$ cat src/rtl/key_disp_scan.sv
// key_disp_scan: six debounced push keys edit a multiplexed
// 7-segment hex display with a blinking cursor digit.
module key_disp_scan #(
  parameter int N_DIG      = 8,
  parameter int SCAN_DIV   = 50000,
  parameter int DB_CYCLES  = 1000000,
  parameter int BLINK_HALF = 12500000
) (
  input  logic                     i_clk,
  input  logic                     i_rst_n,
  input  logic [5:0]               i_key,
  output logic [5:0]               o_key_state,
  output logic [5:0]               o_key_press,
  output logic [N_DIG-1:0]         o_cs,
  output logic [7:0]               o_dig_sel,
  output logic [$clog2(N_DIG)-1:0] o_cursor,
  output logic [4*N_DIG-1:0]       o_value
);

  localparam int CW  = $clog2(N_DIG);
  localparam int DBW = $clog2(DB_CYCLES + 1);
  localparam int SW  = $clog2(SCAN_DIV + 1);
  localparam int BW  = $clog2(BLINK_HALF + 1);

  localparam logic [DBW-1:0] DB_LAST   = DBW'(DB_CYCLES - 1);
  localparam logic [SW-1:0]  SCAN_LAST = SW'(SCAN_DIV - 1);
  localparam logic [BW-1:0]  BLNK_LAST = BW'(BLINK_HALF - 1);
  localparam logic [CW-1:0]  DIG_LAST  = CW'(N_DIG - 1);

  // Standard active-low hex glyphs, dp bit kept off.
  function automatic logic [7:0] hex7(input logic [3:0] v);
    logic [7:0] s;
    unique case (v)
      4'h0: s = 8'hC0;
      4'h1: s = 8'hF9;
      4'h2: s = 8'hA4;
      4'h3: s = 8'hB0;
      4'h4: s = 8'h99;
      4'h5: s = 8'h92;
      4'h6: s = 8'h82;
      4'h7: s = 8'hF8;
      4'h8: s = 8'h80;
      4'h9: s = 8'h90;
      4'hA: s = 8'h88;
      4'hB: s = 8'h83;
      4'hC: s = 8'hC6;
      4'hD: s = 8'hA1;
      4'hE: s = 8'h86;
      default: s = 8'h8E;
    endcase
    return s;
  endfunction

  logic [5:0] sync1;
  logic [5:0] sync2;

  // Two-flop synchronizer; keys are inverted so 1 means pressed.
  always_ff @(posedge i_clk) begin
    if (!i_rst_n) begin
      sync1 <= '0;
      sync2 <= '0;
    end else begin
      sync1 <= ~i_key;
      sync2 <= sync1;
    end
  end

  for (genvar k = 0; k < 6; k++) begin : g_db
    logic [DBW-1:0] cnt;
    logic           st;
    logic           pr;

    // Accept a new level only after DB_CYCLES differing samples;
    // the press pulse is raised on the same edge the level rises.
    always_ff @(posedge i_clk) begin
      if (!i_rst_n) begin
        cnt <= '0;
        st  <= 1'b0;
        pr  <= 1'b0;
      end else begin
        pr <= 1'b0;
        if (sync2[k] == st) begin
          cnt <= '0;
        end else if (cnt == DB_LAST) begin
          cnt <= '0;
          st  <= sync2[k];
          pr  <= sync2[k];
        end else begin
          cnt <= cnt + 1'b1;
        end
      end
    end

    assign o_key_state[k] = st;
    assign o_key_press[k] = pr;
  end

  logic [5:0]       act;
  logic [3:0]       nib [N_DIG];
  logic [N_DIG-1:0] dot;
  logic [CW-1:0]    cursor;

  // Reduce coincident presses to the single winning action.
  always_comb begin
    act = 6'b0;
    if (o_key_press[5])      act[5] = 1'b1;
    else if (o_key_press[0]) act[0] = 1'b1;
    else if (o_key_press[1]) act[1] = 1'b1;
    else if (o_key_press[2]) act[2] = 1'b1;
    else if (o_key_press[3]) act[3] = 1'b1;
    else if (o_key_press[4]) act[4] = 1'b1;
  end

  // Edit engine: apply the winning action to nibbles, dots, cursor.
  always_ff @(posedge i_clk) begin
    if (!i_rst_n) begin
      for (int i = 0; i < N_DIG; i++) nib[i] <= 4'h0;
      dot    <= '0;
      cursor <= '0;
    end else begin
      unique case (1'b1)
        act[5]: begin
          for (int i = 0; i < N_DIG; i++) nib[i] <= 4'h0;
          dot <= '0;
        end
        act[0]: nib[cursor] <= nib[cursor] + 4'h1;
        act[1]: nib[cursor] <= nib[cursor] - 4'h1;
        act[2]: dot[cursor] <= ~dot[cursor];
        act[3]: cursor <= (cursor == DIG_LAST) ? '0
                                               : cursor + 1'b1;
        act[4]: cursor <= (cursor == '0) ? DIG_LAST
                                         : cursor - 1'b1;
        default: ;
      endcase
    end
  end

  logic [SW-1:0] slot;
  logic [CW-1:0] ptr;
  logic          active;

  // Slot timer; the first wrap only enables digit 0,
  // later wraps step the pointer round the digits.
  always_ff @(posedge i_clk) begin
    if (!i_rst_n) begin
      slot   <= '0;
      ptr    <= '0;
      active <= 1'b0;
    end else if (slot == SCAN_LAST) begin
      slot <= '0;
      if (!active) begin
        active <= 1'b1;
      end else begin
        ptr <= (ptr == DIG_LAST) ? '0 : ptr + 1'b1;
      end
    end else begin
      slot <= slot + 1'b1;
    end
  end

  logic [BW-1:0] blink;
  logic          phase;

  // Free-running cursor blink, untouched by edits.
  always_ff @(posedge i_clk) begin
    if (!i_rst_n) begin
      blink <= '0;
      phase <= 1'b1;
    end else if (blink == BLNK_LAST) begin
      blink <= '0;
      phase <= ~phase;
    end else begin
      blink <= blink + 1'b1;
    end
  end

  logic [7:0] glyph;

  always_comb begin
    glyph    = hex7(nib[ptr]);
    glyph[7] = glyph[7] & ~dot[ptr];
  end

  // Registered drive of the digit select and segments.
  always_ff @(posedge i_clk) begin
    if (!i_rst_n) begin
      o_cs      <= '1;
      o_dig_sel <= 8'hFF;
    end else if (!active) begin
      o_cs      <= '1;
      o_dig_sel <= 8'hFF;
    end else begin
      o_cs <= ~(N_DIG'(1) << ptr);
      if (!phase && ptr == cursor) o_dig_sel <= 8'hFF;
      else                         o_dig_sel <= glyph;
    end
  end

  // Flatten the nibble store for observation.
  always_comb begin
    o_value = '0;
    for (int i = 0; i < N_DIG; i++) o_value[4*i +: 4] = nib[i];
  end

  assign o_cursor = cursor;

endmodule

$ cat config.mk
export PLATFORM = ihp-sg13g2
export DESIGN_NAME = key_disp_scan
export DESIGN_NICKNAME = d
export VERILOG_FILES = /design/src/rtl/key_disp_scan.sv
export SDC_FILE = /design/constraint.sdc
export NUM_CORES = 1
export LEC_CHECK = 0
export ABC_AREA = 0
export BUFFER_PORTS_ARGS = -buffer_cell sg13g2_buf_2
export CAP_MARGIN = 20
export CORE_MARGIN = 17
export CORE_UTILIZATION = 40
export CTS_BUF_LIST = sg13g2_buf_8
export DETAILED_ROUTE_END_ITERATION = 7
export PLACE_DENSITY = 0.65
export SLEW_MARGIN = 40
export SYNTH_ARGS = -nofsm -noshare
export SYNTH_HDL_FRONTEND = slang
export SYNTH_SLANG_ARGS = --single-unit
$ cat constraint.sdc
create_clock -name i_clk -period 1.4 [get_ports i_clk]
set_input_delay 0.14 -clock i_clk [delete_from_list [all_inputs] [get_ports i_clk]]
set_output_delay 0.14 -clock i_clk [all_outputs]
set_load 0.005 [all_outputs]
* Yosys cells after proc, flatten, opt, wreduce, memory -nomap -nowiden
Memory sizes are Yosys's and may differ from the RTL's. A register that Yosys moved wholly into a read port is not among the register bits.
Cells that the tools add are included.
** Word-level totals
- Input port bits :: 8
- Logic and storage cells :: 173
- Output and inout bits :: 63
- Memories :: 2
- RAM bits :: 32
- Register bits :: 216
- Bits in read-only memories :: 112
** Memories
- (no name shown) :: depth 16, bits a word 7, rd ports 1, clocked after Yosys merged registers in 1, write ports 0, line 33 : unique case (v)
- nib :: depth 8, bits a word 4, rd ports 10, clocked after Yosys merged registers in 2, write ports 8, line 99 : logic [3:0] nib [N_DIG];
** Cells by class
- Shift operators :: 1
- Muxes and demuxes :: 49
- Reductions and logical operators :: 30
- Eq/ne operators :: 17
- Add/subtract/negate cells :: 13
- $lt $le $gt $ge :: 3
- Bitwise operators :: 29
** Operator list (number)
- $add 20x1->20 const B :: 6
- $eq 20x20->1 const B :: 6
- $mux 4 :: 11
- $reduce_or 3->1 :: 13
- $mux 3 :: 9
- $add 24x1->24 const B :: 1
- $eq 24x24->1 const B :: 1
- $mux 1 :: 21
- $not 1->1 :: 17
- $add 16x1->16 const B :: 1
- $eq 16x16->1 const B :: 1
- $pmux 8 s2 :: 1
- $reduce_and 2->1 :: 8
- $or 1x1->1 :: 9
- $bwmux 8 :: 1
- $lt 3x4->1 const B :: 2
- $not 8->8 :: 1
- $shl 1x3->8 const A :: 1
- $add 3x1->3 const B :: 2
- $bmux 1 s3 :: 2
- $eq 1x1->1 :: 6
- $eq 3x3->1 const B :: 2
- $not 6->6 :: 1
- $pmux 3 s2 :: 1
- other kinds (15) :: 18

* Longest topological paths before layout
Gate-level depths: netlist of the first run.
- Word-level depth :: 12
- Mapped depth :: 10
- Mapped depth without buffers :: 6

* Worst setup path after synthesis of the first run
Ideal clock, no wire load.
- Path kind :: register -> register
- Start :: reg blink[1]
- End :: reg blink[20]
- Setup time :: 0.120 ns
- Data required time :: 1.280 ns
- Setup slack :: 0.034 ns
- Arrival :: 1.246 ns
- Path buffers :: 2
- Stages on the path, launching flop included :: 9
- Path through :: dfrbpq_1 and4_1 buf_2 nand4_1 buf_4 nor4_2 nand4_1 xor2_1 nor2_2
** Between the ends
- Longest elaborated chain between the ends :: 2
** Ends and longest elaborated chain
- start, declared :: line 161 : logic [BW-1:0] blink;
- start signal, assigned :: line 173 : blink <= blink + 1'b1;
- branches (longest 2 deep; another with $add 24x1->24)
Parallel ways; which one is timed is not known.
A chain may end at the register's enable or synchronous reset.

* Worst setup path after layout of the first run
- Start :: reg g_db[4].cnt[2]
- End :: reg g_db[4].cnt[19]
** Between the ends
- Longest elaborated chain between the ends :: 2
** Ends and longest elaborated chain
- start, declared :: line 69 : logic [DBW-1:0] cnt;
- start signal, assigned :: line 89 : cnt <= cnt + 1'b1;
- branches (longest 2 deep; another with $add 20x1->20)
Parallel ways; which one is timed is not known.

==> flow_summary.ini, run 1 <==
[run_status]
status = finished clean

[power]
vdd_drop_max_v = 0.0148
seqPwrFrac_pct = 70.4
leakage_nw = 1930
p_clk_share_pct = 28.1
intPower_mw = 12.0
powerDensity_mw_per_mm2 = 526
switching_share_pct = 13.7
switchingPower_mw = 1.91
fin_total_pwr_mw = 13.9
comb_power_share_pct = 1.5

[floorplanning]
taps = 0
dieArea_mm2 = 0.0738
placementRows = 62
io_pins = 71
start_util_pct = 40.7
die_h_um = 272
die_w_um = 272
coreArea_mm2 = 0.0556

[timing]
fin_setup_tns_ns = 0
worstMarginPinSlew_ns = 0.286
slew_headroom_pct = 88.6
drv_fanout = 0
setup_viol = 0
finalCritPeriodShare_pct = 95.4
fin_worst_skew_ns = 0.00773
timing.fmax_ghz = 0.748
rsz0062_at_grt = yes
finalWorstSetupSlack_ns = 0.0637
hold_viol = 0
period_needed_ns = 1.34
drv_slew = 0

[cells_and_area]
fillers = 3190
instances_no_fill = 1622
layout_common_cells = tiehi (254), dfrbpq_1 (251), nor2_1 (174)
nets = 1631
diodes = 0
final_common_cell = tiehi
drive_gt1_share_pct = 10.5
syn2layout_area_growth_pct = 17.0

[placement]
gp_congestion = 0.454
dp.cells = 1559
place_ws_ns = -0.0206
dp_hpwl_mm = 25.4
io_buffers = 70

[detailed_routing]
via_per_inst = 5.26
drtIter0Drc = 294
post-route-drc-count = 0
first_pass_iters = 4
ant_nets = 0
vias = 8533
drt-wirelength-per-cell_um = 20.7
routed_wl_mm = 33.6

[yosys]
synth_area_mm2 = 0.0226
synth_flop_cell = dfrbpq_1
ys_types = 32
ys.warnings.count = 2
ys_seq_elements = 254
ys_seq_area_share_pct = 55.1
synth.avg_cell_area_um2 = 18.5
synthCells = 1220

[global_route]
gr-usage-metal2_pct = 15.1
grt_pass1_vias = 8627
use_metal3_pct = 9.06
gr-total-overflow = 0
grt-busiest-layer = Metal2
grt_usage_pct = 5.89
grt_max_degree = 9
grt_pass1_wl_mm = 53.4
grt_use_metal4_pct = 0.00581
grt_antenna_before_repair = 0

[critical_path]
critPathTopFamily = simple AND/OR/NAND/NOR gates
cpMostUsedCell = nand4_1
critPathMaxStageDelay_ns = 0.20
r2r_end = g_db[4].cnt[19]$_SDFF_PP0_
path_cells = and4_2 > nand4_1 > buf_1 > nor4_2 > buf_2 > nand4_1 > xnor2_1 > nor2_1
reg2regPathDepth = 8
required_ns = 1.55
cp_slowest_cell = dfrbpq_2
arrival_ns = 1.49
r2r_slack_ns = 0.06
critPathBufInv = 2
critical_path.max_fanout = 5
critPathLaunch = g_db[4].cnt[2]$_SDFF_PP0_
crit_path_end_kind = flip-flop
crit_cells = 8
crit_path_start_kind = flip-flop
worstSetupPathType = flip-flop to flip-flop
crit_end = g_db[4].cnt[19]$_SDFF_PP0_
r2r-start = g_db[4].cnt[2]$_SDFF_PP0_

[clock_network]
numClockSinks = 254
cts_tree = built
cts_buffer_depth = 3
clockRootBuffer = buf_8
htree_levels = 3
clk_pin_slew_worst_paths_ns = 0.03
insertion_delay_ns = 0.28
numCtsBuffers = 41

[min_path]
hold_depth = 3
min_path_type = primary input to flip-flop

[job]
drv_cap = 0
## layer usage
layer	routed length (µm)	vias to the layer above
Metal1	-	4822
Metal2	19200	3645
Metal3	13900	66
Metal4	458	0
Metal5	0	-
## sequential cells by signal (all words and copies together) (netlist names), named ones only
| register | cells |
|---|---|
| o_dig_sel | 8 |
| dot | 8 |
| slot | 16 |
| nib | 32 |
| g_db.cnt | 120 |
| blink | 24 |
| o_cs | 8 |
| active | 1 |
| sync2 | 6 |
| sync1 | 6 |
| ptr | 3 |
| g_db.st | 6 |
| o_cursor | 3 |
| g_db.pr | 6 |
| phase | 1 |
## Yosys cell counts, types with 5 or more instances
cell | number | area (µm²)
nand3_1 | 105 | 953
nor2_1 | 176 | 1280
or2_1 | 6 | 54.4
mux2_1 | 23 | 417
nor3_1 | 21 | 191
nand4_1 | 40 | 435
nand3b_1 | 6 | 76.2
xor2_1 | 92 | 1340
and3_1 | 5 | 63.5
dfrbpq_1 | 254 | 12400
inv_1 | 42 | 229
and4_1 | 14 | 203
nand2_1 | 78 | 566
nor4_2 | 7 | 152
a21oi_1 | 6 | 54.4
buf_1 | 61 | 443
nor2b_1 | 25 | 227
nand2b_1 | 16 | 145
nor4_1 | 19 | 207
mux4_1 | 20 | 762
o21ai_1 | 43 | 390
buf_2 | 25 | 227
and2_1 | 42 | 381
xnor2_1 | 79 | 1150
## power by group through the flow
stage | Combinational (mW) | Clock, mW | Sequential (mW)
2_1_floorplan | 0.146 | 0 | 9.89
4_1_cts | 0.196 | 4.02 | 9.79
5_1_grt | 0.238 | 4.30 | 9.79
3_5_place_dp | 0.184 | 0 | 9.89
3_3_place_gp | 0.183 | 0 | 9.89
6_report | 0.205 | 3.92 | 9.80
## through the flow
stage          hold slack (ns)  util (%)  area (µm²)
2_1_floorplan            0.193         -       24400
3_5_place_dp             0.252      45.3       25200
4_1_cts                  0.160      47.3       26300
6_report                 0.163      47.6       26500
5_1_grt                  0.156      47.6       26500
3_3_place_gp             0.252      45.3       25200
## worst min path at each step
stage / endpoint / slack, ns / from
global route: sync1[1]$_SDFF_PN0_ / 0.16 / i_rst_n
floorplan: sync1[0]$_SDFF_PN0_ / 0.19 / i_key[0]
CTS: sync1[1]$_SDFF_PN0_ / 0.16 / i_rst_n
finish: sync2[3]$_SDFF_PN0_ / 0.16 / i_rst_n
global placement: sync2[3]$_SDFF_PN0_ / 0.25 / sync1[3]$_SDFF_PN0_
detailed placement: sync2[3]$_SDFF_PN0_ / 0.25 / sync1[3]$_SDFF_PN0_
## what timing repair did
item | 4_1_cts | 5_1_grt
endpoints found under the setup margin | 17 | 105
hold endpoints to repair | 6 | 0
pin swaps | 2 | 13
setup buffers | 1 | 14
gates resized for setup | 1 | 19
hold buffers | 6 | 0
## logic make-up (layout without fill, tap and decap cells)
group,after synthesis,count (layout),synth area share (%)
simple gates,564,564,22.1
flops,254,254,55.1
xor+xnor,171,171,11.0
buf+inv,134,283,4.48
compound gates,53,53,2.18
mux,43,43,5.22
other cells,1,254,0.0321
## worst register-to-register path, delay by kind of cell (launching register included)
kind | cells | stage delay [ns]
and+or+nand+nor | 5 | 0.65
xor gates and xnor gates | 1 | 0.12
buffers and inverters | 2 | 0.25
DFF | 1 | 0.20
## final cells by class
type,instances,area (µm²),share of cell area [%]
Clock buffer,41,967,3.66
Clock inverter,1,7.26,0.0274
Inverter,42,229,0.864
Multi-Input combinational cell,831,9190,34.7
Sequential cell,254,12400,47.1
Tie cell,254,1840,6.97
Timing Repair Buffer,199,1770,6.68
Power figures use the tool's default switching activity.
==> run 2: changes to the inputs <==
--- a/config.mk
+++ b/config.mk
@@ -12,7 +12,7 @@
 export CORE_UTILIZATION = 40
 export CTS_BUF_LIST = sg13g2_buf_8
 export DETAILED_ROUTE_END_ITERATION = 7
-export PLACE_DENSITY = 0.65
+export PLACE_DENSITY = 0.63
 export SLEW_MARGIN = 40
 export SYNTH_ARGS = -nofsm -noshare
 export SYNTH_HDL_FRONTEND = slang
==> constraint.sdc (replaced) <==
create_clock -name i_clk -period 1.67 [get_ports i_clk]
set_input_delay 0.167 -clock i_clk [delete_from_list [all_inputs] [get_ports i_clk]]
set_output_delay 0.167 -clock i_clk [all_outputs]
set_load 0.005 [all_outputs]
==> flow_summary.ini, run 2 (same netlist as run 1, synthesis figures left out) <==
[floorplanning]
start_util_pct = 40.7
taps = 0
coreArea_mm2 = 0.0556
die_w_um = 272
die_h_um = 272
dieArea_mm2 = 0.0738
io_pins = 71
placementRows = 62

[critical_path]
required_ns = 1.81
crit_path_end_kind = flip-flop
worstSetupPathType = flip-flop to flip-flop
crit_path_start_kind = flip-flop
critical_path.max_fanout = 8
arrival_ns = 1.70
r2r_slack_ns = 0.11

[timing]
finalCritPeriodShare_pct = 93.3
slew_headroom_pct = 85.0
setup_viol = 0
fin_worst_skew_ns = 0.0110
worstMarginPinSlew_ns = 0.376
finalWorstSetupSlack_ns = 0.111
drv_fanout = 0
drv_slew = 0
hold_viol = 0
fin_setup_tns_ns = 0
timing.fmax_ghz = 0.642
rsz0062_at_grt = no
period_needed_ns = 1.56

[global_route]
grt_antenna_before_repair = 0
grt_pass1_vias = 8644
grt_pass1_wl_mm = 53.5
grt_usage_pct = 5.88
gr-total-overflow = 0
grt_max_degree = 9

[min_path]
min_path_type = flip-flop to flip-flop
hold_start = sync1[2]$_SDFF_PN0_

[power]
leakage_nw = 1960
vdd_drop_max_v = 0.00674
powerDensity_mw_per_mm2 = 452

[cells_and_area]
fillers = 3250
largest_register_ffs = 120
syn2layout_area_growth_pct = 14.3
top_register = g_db.cnt
finalInstanceArea_mm2 = 0.0258
drive_gt1_share_pct = 8.20
final_util_pct = 46.5
diodes = 0
nets = 1569
layout_common_cells = dfrbpq_1 (254), tiehi (254), nor2_1 (176)
reg_top3 = g_db.cnt (120), nib (32), blink (24)

[run_status]
status = finished clean

[clock_network]
cts_buffer_depth = 3
insertion_delay_ns = 0.28
cts_tree = built
numClockSinks = 254
htree_levels = 3
clockRootBuffer = buf_8
clk_pin_slew_worst_paths_ns = 0.03
numCtsBuffers = 41

[placement]
io_buffers = 70
gp_congestion = 0.458
dp_hpwl_mm = 24.5
place_ws_ns = 0.147
place_area_mm2 = 0.0248

[detailed_routing]
vias = 8378
drtIter0Drc = 369
dr_wl_metal3_mm = 14.0
via_per_inst = 5.37
drt-wirelength-per-cell_um = 21.1
post-route-drc-count = 0
wl_metal4_um = 343
ant_nets = 0
first_pass_iters = 6
routed_wl_mm = 32.9
metal2_length_mm = 18.5

[job]
drv_cap = 0
[run 2: cell types whose count changed in the layout (fill, tap and decap cells not counted), moves of 3 or more]
| cell | before | now |
|---|---|---|
| buf_1 | 87 | 54 |
| buf_2 | 97 | 76 |
| buf_4 | 6 | 1 |
| buf_8 | 44 | 41 |
| dfrbpq_1 | 251 | 254 |
| dfrbpq_2 | 3 | 0 |
[run 2: power by group]
group,switching [mW],internal (mW)
clock,1.47,1.82
sequential,0.0147,8.20
combinational,0.118,0.0442
total,1.60,10.1
[run 2: final timing paths]
check | cells past startpoint | endpoint
worst max register to register | 7 | nib[3][2]$_SDFFCE_PN0P_
worst min register to register | 1 | sync2[2]$_SDFF_PN0_
worst min-delay path | 1 | sync2[2]$_SDFF_PN0_
worst max-delay path | 7 | nib[3][2]$_SDFFCE_PN0P_
[run 2: area by class of cell]
class                      instances  area [µm²]  area share, %
sequential                       254       12400           48.2
multi-input combinational        831        9140           35.4
tie                              254        1840           7.14
timing repair buffer             137        1190           4.62
clock buffer                      41         967           3.74
inverter                          42         229          0.885
clock inverter                     2        10.9         0.0422
[run 2: worst max-delay path: stages, from the launching register on]
cell	delay, ns
dfrbpq_1	0.18
buf_4	0.15
mux4_1	0.25
mux2_1	0.16
and2_1	0.11
mux2_1	0.13
xnor2_1	0.31
o21ai_1	0.14
[run 2: repair_timing]
action                                  CTS  global route
gates resized for setup                   0             0
hold buffers                              6             0
setup buffers                             0             0
hold endpoints to repair                  6             0
endpoints found under the setup margin    0             2
[run 2: metal layers]
layer	global-route usage [%]	share of wire, %	vias to the layer above
Metal5	0	0	-
Metal4	0	1.0	0
Metal3	9.30	43	82
Metal2	14.7	56	3588
Metal1	-	-	4708
[run 2: per-stage QoR]
stage	cells	hold WS, ns	total power, mW
3_3_place_gp	1512	0.252	8.44
4_1_cts	1561	0.262	11.8
5_1_grt	1561	0.266	12.0
6_report	1561	0.260	11.7
3_5_place_dp	1512	0.253	8.44
2_1_floorplan	1473	0.220	8.41
==> run 3: changes to the inputs <==
--- a/config.mk
+++ b/config.mk
@@ -13,6 +13,7 @@
 export CTS_BUF_LIST = sg13g2_buf_8
 export DETAILED_ROUTE_END_ITERATION = 7
 export PLACE_DENSITY = 0.63
+export RECOVER_POWER = 25
 export SLEW_MARGIN = 40
 export SYNTH_ARGS = -nofsm -noshare
 export SYNTH_HDL_FRONTEND = slang
==> flow_summary.ini, run 3 (same netlist as run 1, synthesis figures left out) <==
[cells_and_area]
top_register = g_db.cnt
instances_no_fill = 1561
largest_register_ffs = 120
drive_gt1_share_pct = 4.55
diodes = 0
nets = 1569
reg_top3 = g_db.cnt (120), nib (32), blink (24)
syn2layout_area_growth_pct = 13.8
layout_common_cells = dfrbpq_1 (254), tiehi (254), nor2_1 (176)

[clock_network]
cts_setup_buffers = 0
numCtsBuffers = 41
clk_pin_slew_worst_paths_ns = 0.03
htree_levels = 3
cts_resized = 0
numClockSinks = 254
clockRootBuffer = buf_8
insertion_delay_ns = 0.28
cts_tree = built
cts_buffer_depth = 3

[timing]
rsz0062_at_grt = no
timing.hold.ws_ns = 0.260
drv_slew = 0
worstMarginPinSlew_ns = 0.370
fin_setup_tns_ns = 0
fin_worst_skew_ns = 0.0105
slew_headroom_pct = 85.2
hold_viol = 0
period_needed_ns = 1.55
timing.fmax_ghz = 0.644
setup_viol = 0
finalCritPeriodShare_pct = 93.0
drv_fanout = 0

[global_route]
gr-total-overflow = 0
grt_pass1_wl_mm = 53.5
grt_usage_pct = 5.88
grt_antenna_before_repair = 0
grt_max_degree = 9
grt_pass1_vias = 8644

[floorplanning]
start_util_pct = 40.7
io_pins = 71
placementRows = 62
dieArea_mm2 = 0.0738
die_h_um = 272
die_w_um = 272
taps = 0
coreArea_mm2 = 0.0556

[critical_path]
crit_end = nib[3][2]$_SDFFCE_PN0P_
reg2regPathDepth = 7
r2r_slack_ns = 0.12
crit_path_end_kind = flip-flop
arrival_ns = 1.69
r2r_end = nib[3][2]$_SDFFCE_PN0P_
required_ns = 1.81
worstSetupPathType = flip-flop to flip-flop
crit_path_start_kind = flip-flop
critical_path.max_fanout = 8

[detailed_routing]
first_pass_iters = 6
ant_nets = 0
vias = 8380
via_per_inst = 5.37
drtIter0Drc = 362
drt-wirelength-per-cell_um = 21.0
routed_wl_mm = 32.7
post-route-drc-count = 0

[placement]
io_buffers = 70
dp.cells = 1512
gp_congestion = 0.458
dp_hpwl_mm = 24.5

[power]
vdd_drop_max_v = 0.00673
powerDensity_mw_per_mm2 = 453
leakage_nw = 1960

[min_path]
min_path_type = flip-flop to flip-flop
hold_depth = 1

[run_status]
status = finished clean

[job]
drv_cap = 0
## run 3: per-layer routing
layer	track usage, %	vias up	routed length, µm
Metal1	-	4718	-
Metal2	14.7	3583	18200
Metal3	9.30	79	14000
Metal4	0	0	492
Metal5	0	-	0
## run 3: worst min path at each step
stage	start	endpoint
after floorplan	i_key[0]	sync1[0]$_SDFF_PN0_
after global placement	sync1[3]$_SDFF_PN0_	sync2[3]$_SDFF_PN0_
after detailed placement	sync1[0]$_SDFF_PN0_	sync2[0]$_SDFF_PN0_
after CTS	sync1[0]$_SDFF_PN0_	sync2[0]$_SDFF_PN0_
after global routing	sync1[0]$_SDFF_PN0_	sync2[0]$_SDFF_PN0_
final	sync1[2]$_SDFF_PN0_	sync2[2]$_SDFF_PN0_
## run 3: area by class of cell
cell class | count | area [µm²]
Timing Repair Buffer | 137 | 1090
Multi-Input combinational cell | 831 | 9140
Clock inverter | 2 | 10.9
Tie cell | 254 | 1840
Fill cell | 3280 | 29800
Clock buffer | 41 | 967
Sequential cell | 254 | 12400
Inverter | 42 | 229
## run 3: what timing repair did
| action | in CTS | in global routing |
|---|---|---|
| hold endpoints to repair | 6 | 0 |
| setup endpoints to repair | 0 | 2 |
| hold buffers | 6 | 0 |
## run 3: worst max-delay path: stages (launching register included)
cell and delay, ns:
dfrbpq_1 0.18, buf_4 0.15, mux4_1 0.25, mux2_1 0.16, and2_1 0.11, mux2_1 0.13, xnor2_1 0.31, o21ai_1 0.14
## run 3: power by group
| part | switching [mW] | internal, mW |
|---|---|---|
| sequential | 0.0148 | 8.20 |
| combinational | 0.118 | 0.0439 |
| clock | 1.47 | 1.82 |
| total | 1.60 | 10.1 |
## run 3: metrics by stage
step | cell area [µm²] | power (mW) | util [%] | worst slack [ns]
after floorplan | 24400 | 8.41 | - | 0.304
after global placement | 24800 | 8.44 | 44.5 | 0.153
after detailed placement | 24800 | 8.44 | 44.5 | 0.147
after CTS | 25800 | 11.8 | 46.5 | 0.117
after global routing | 25700 | 12.0 | 46.3 | 0.00870
final | 25700 | 11.7 | 46.3 | 0.118
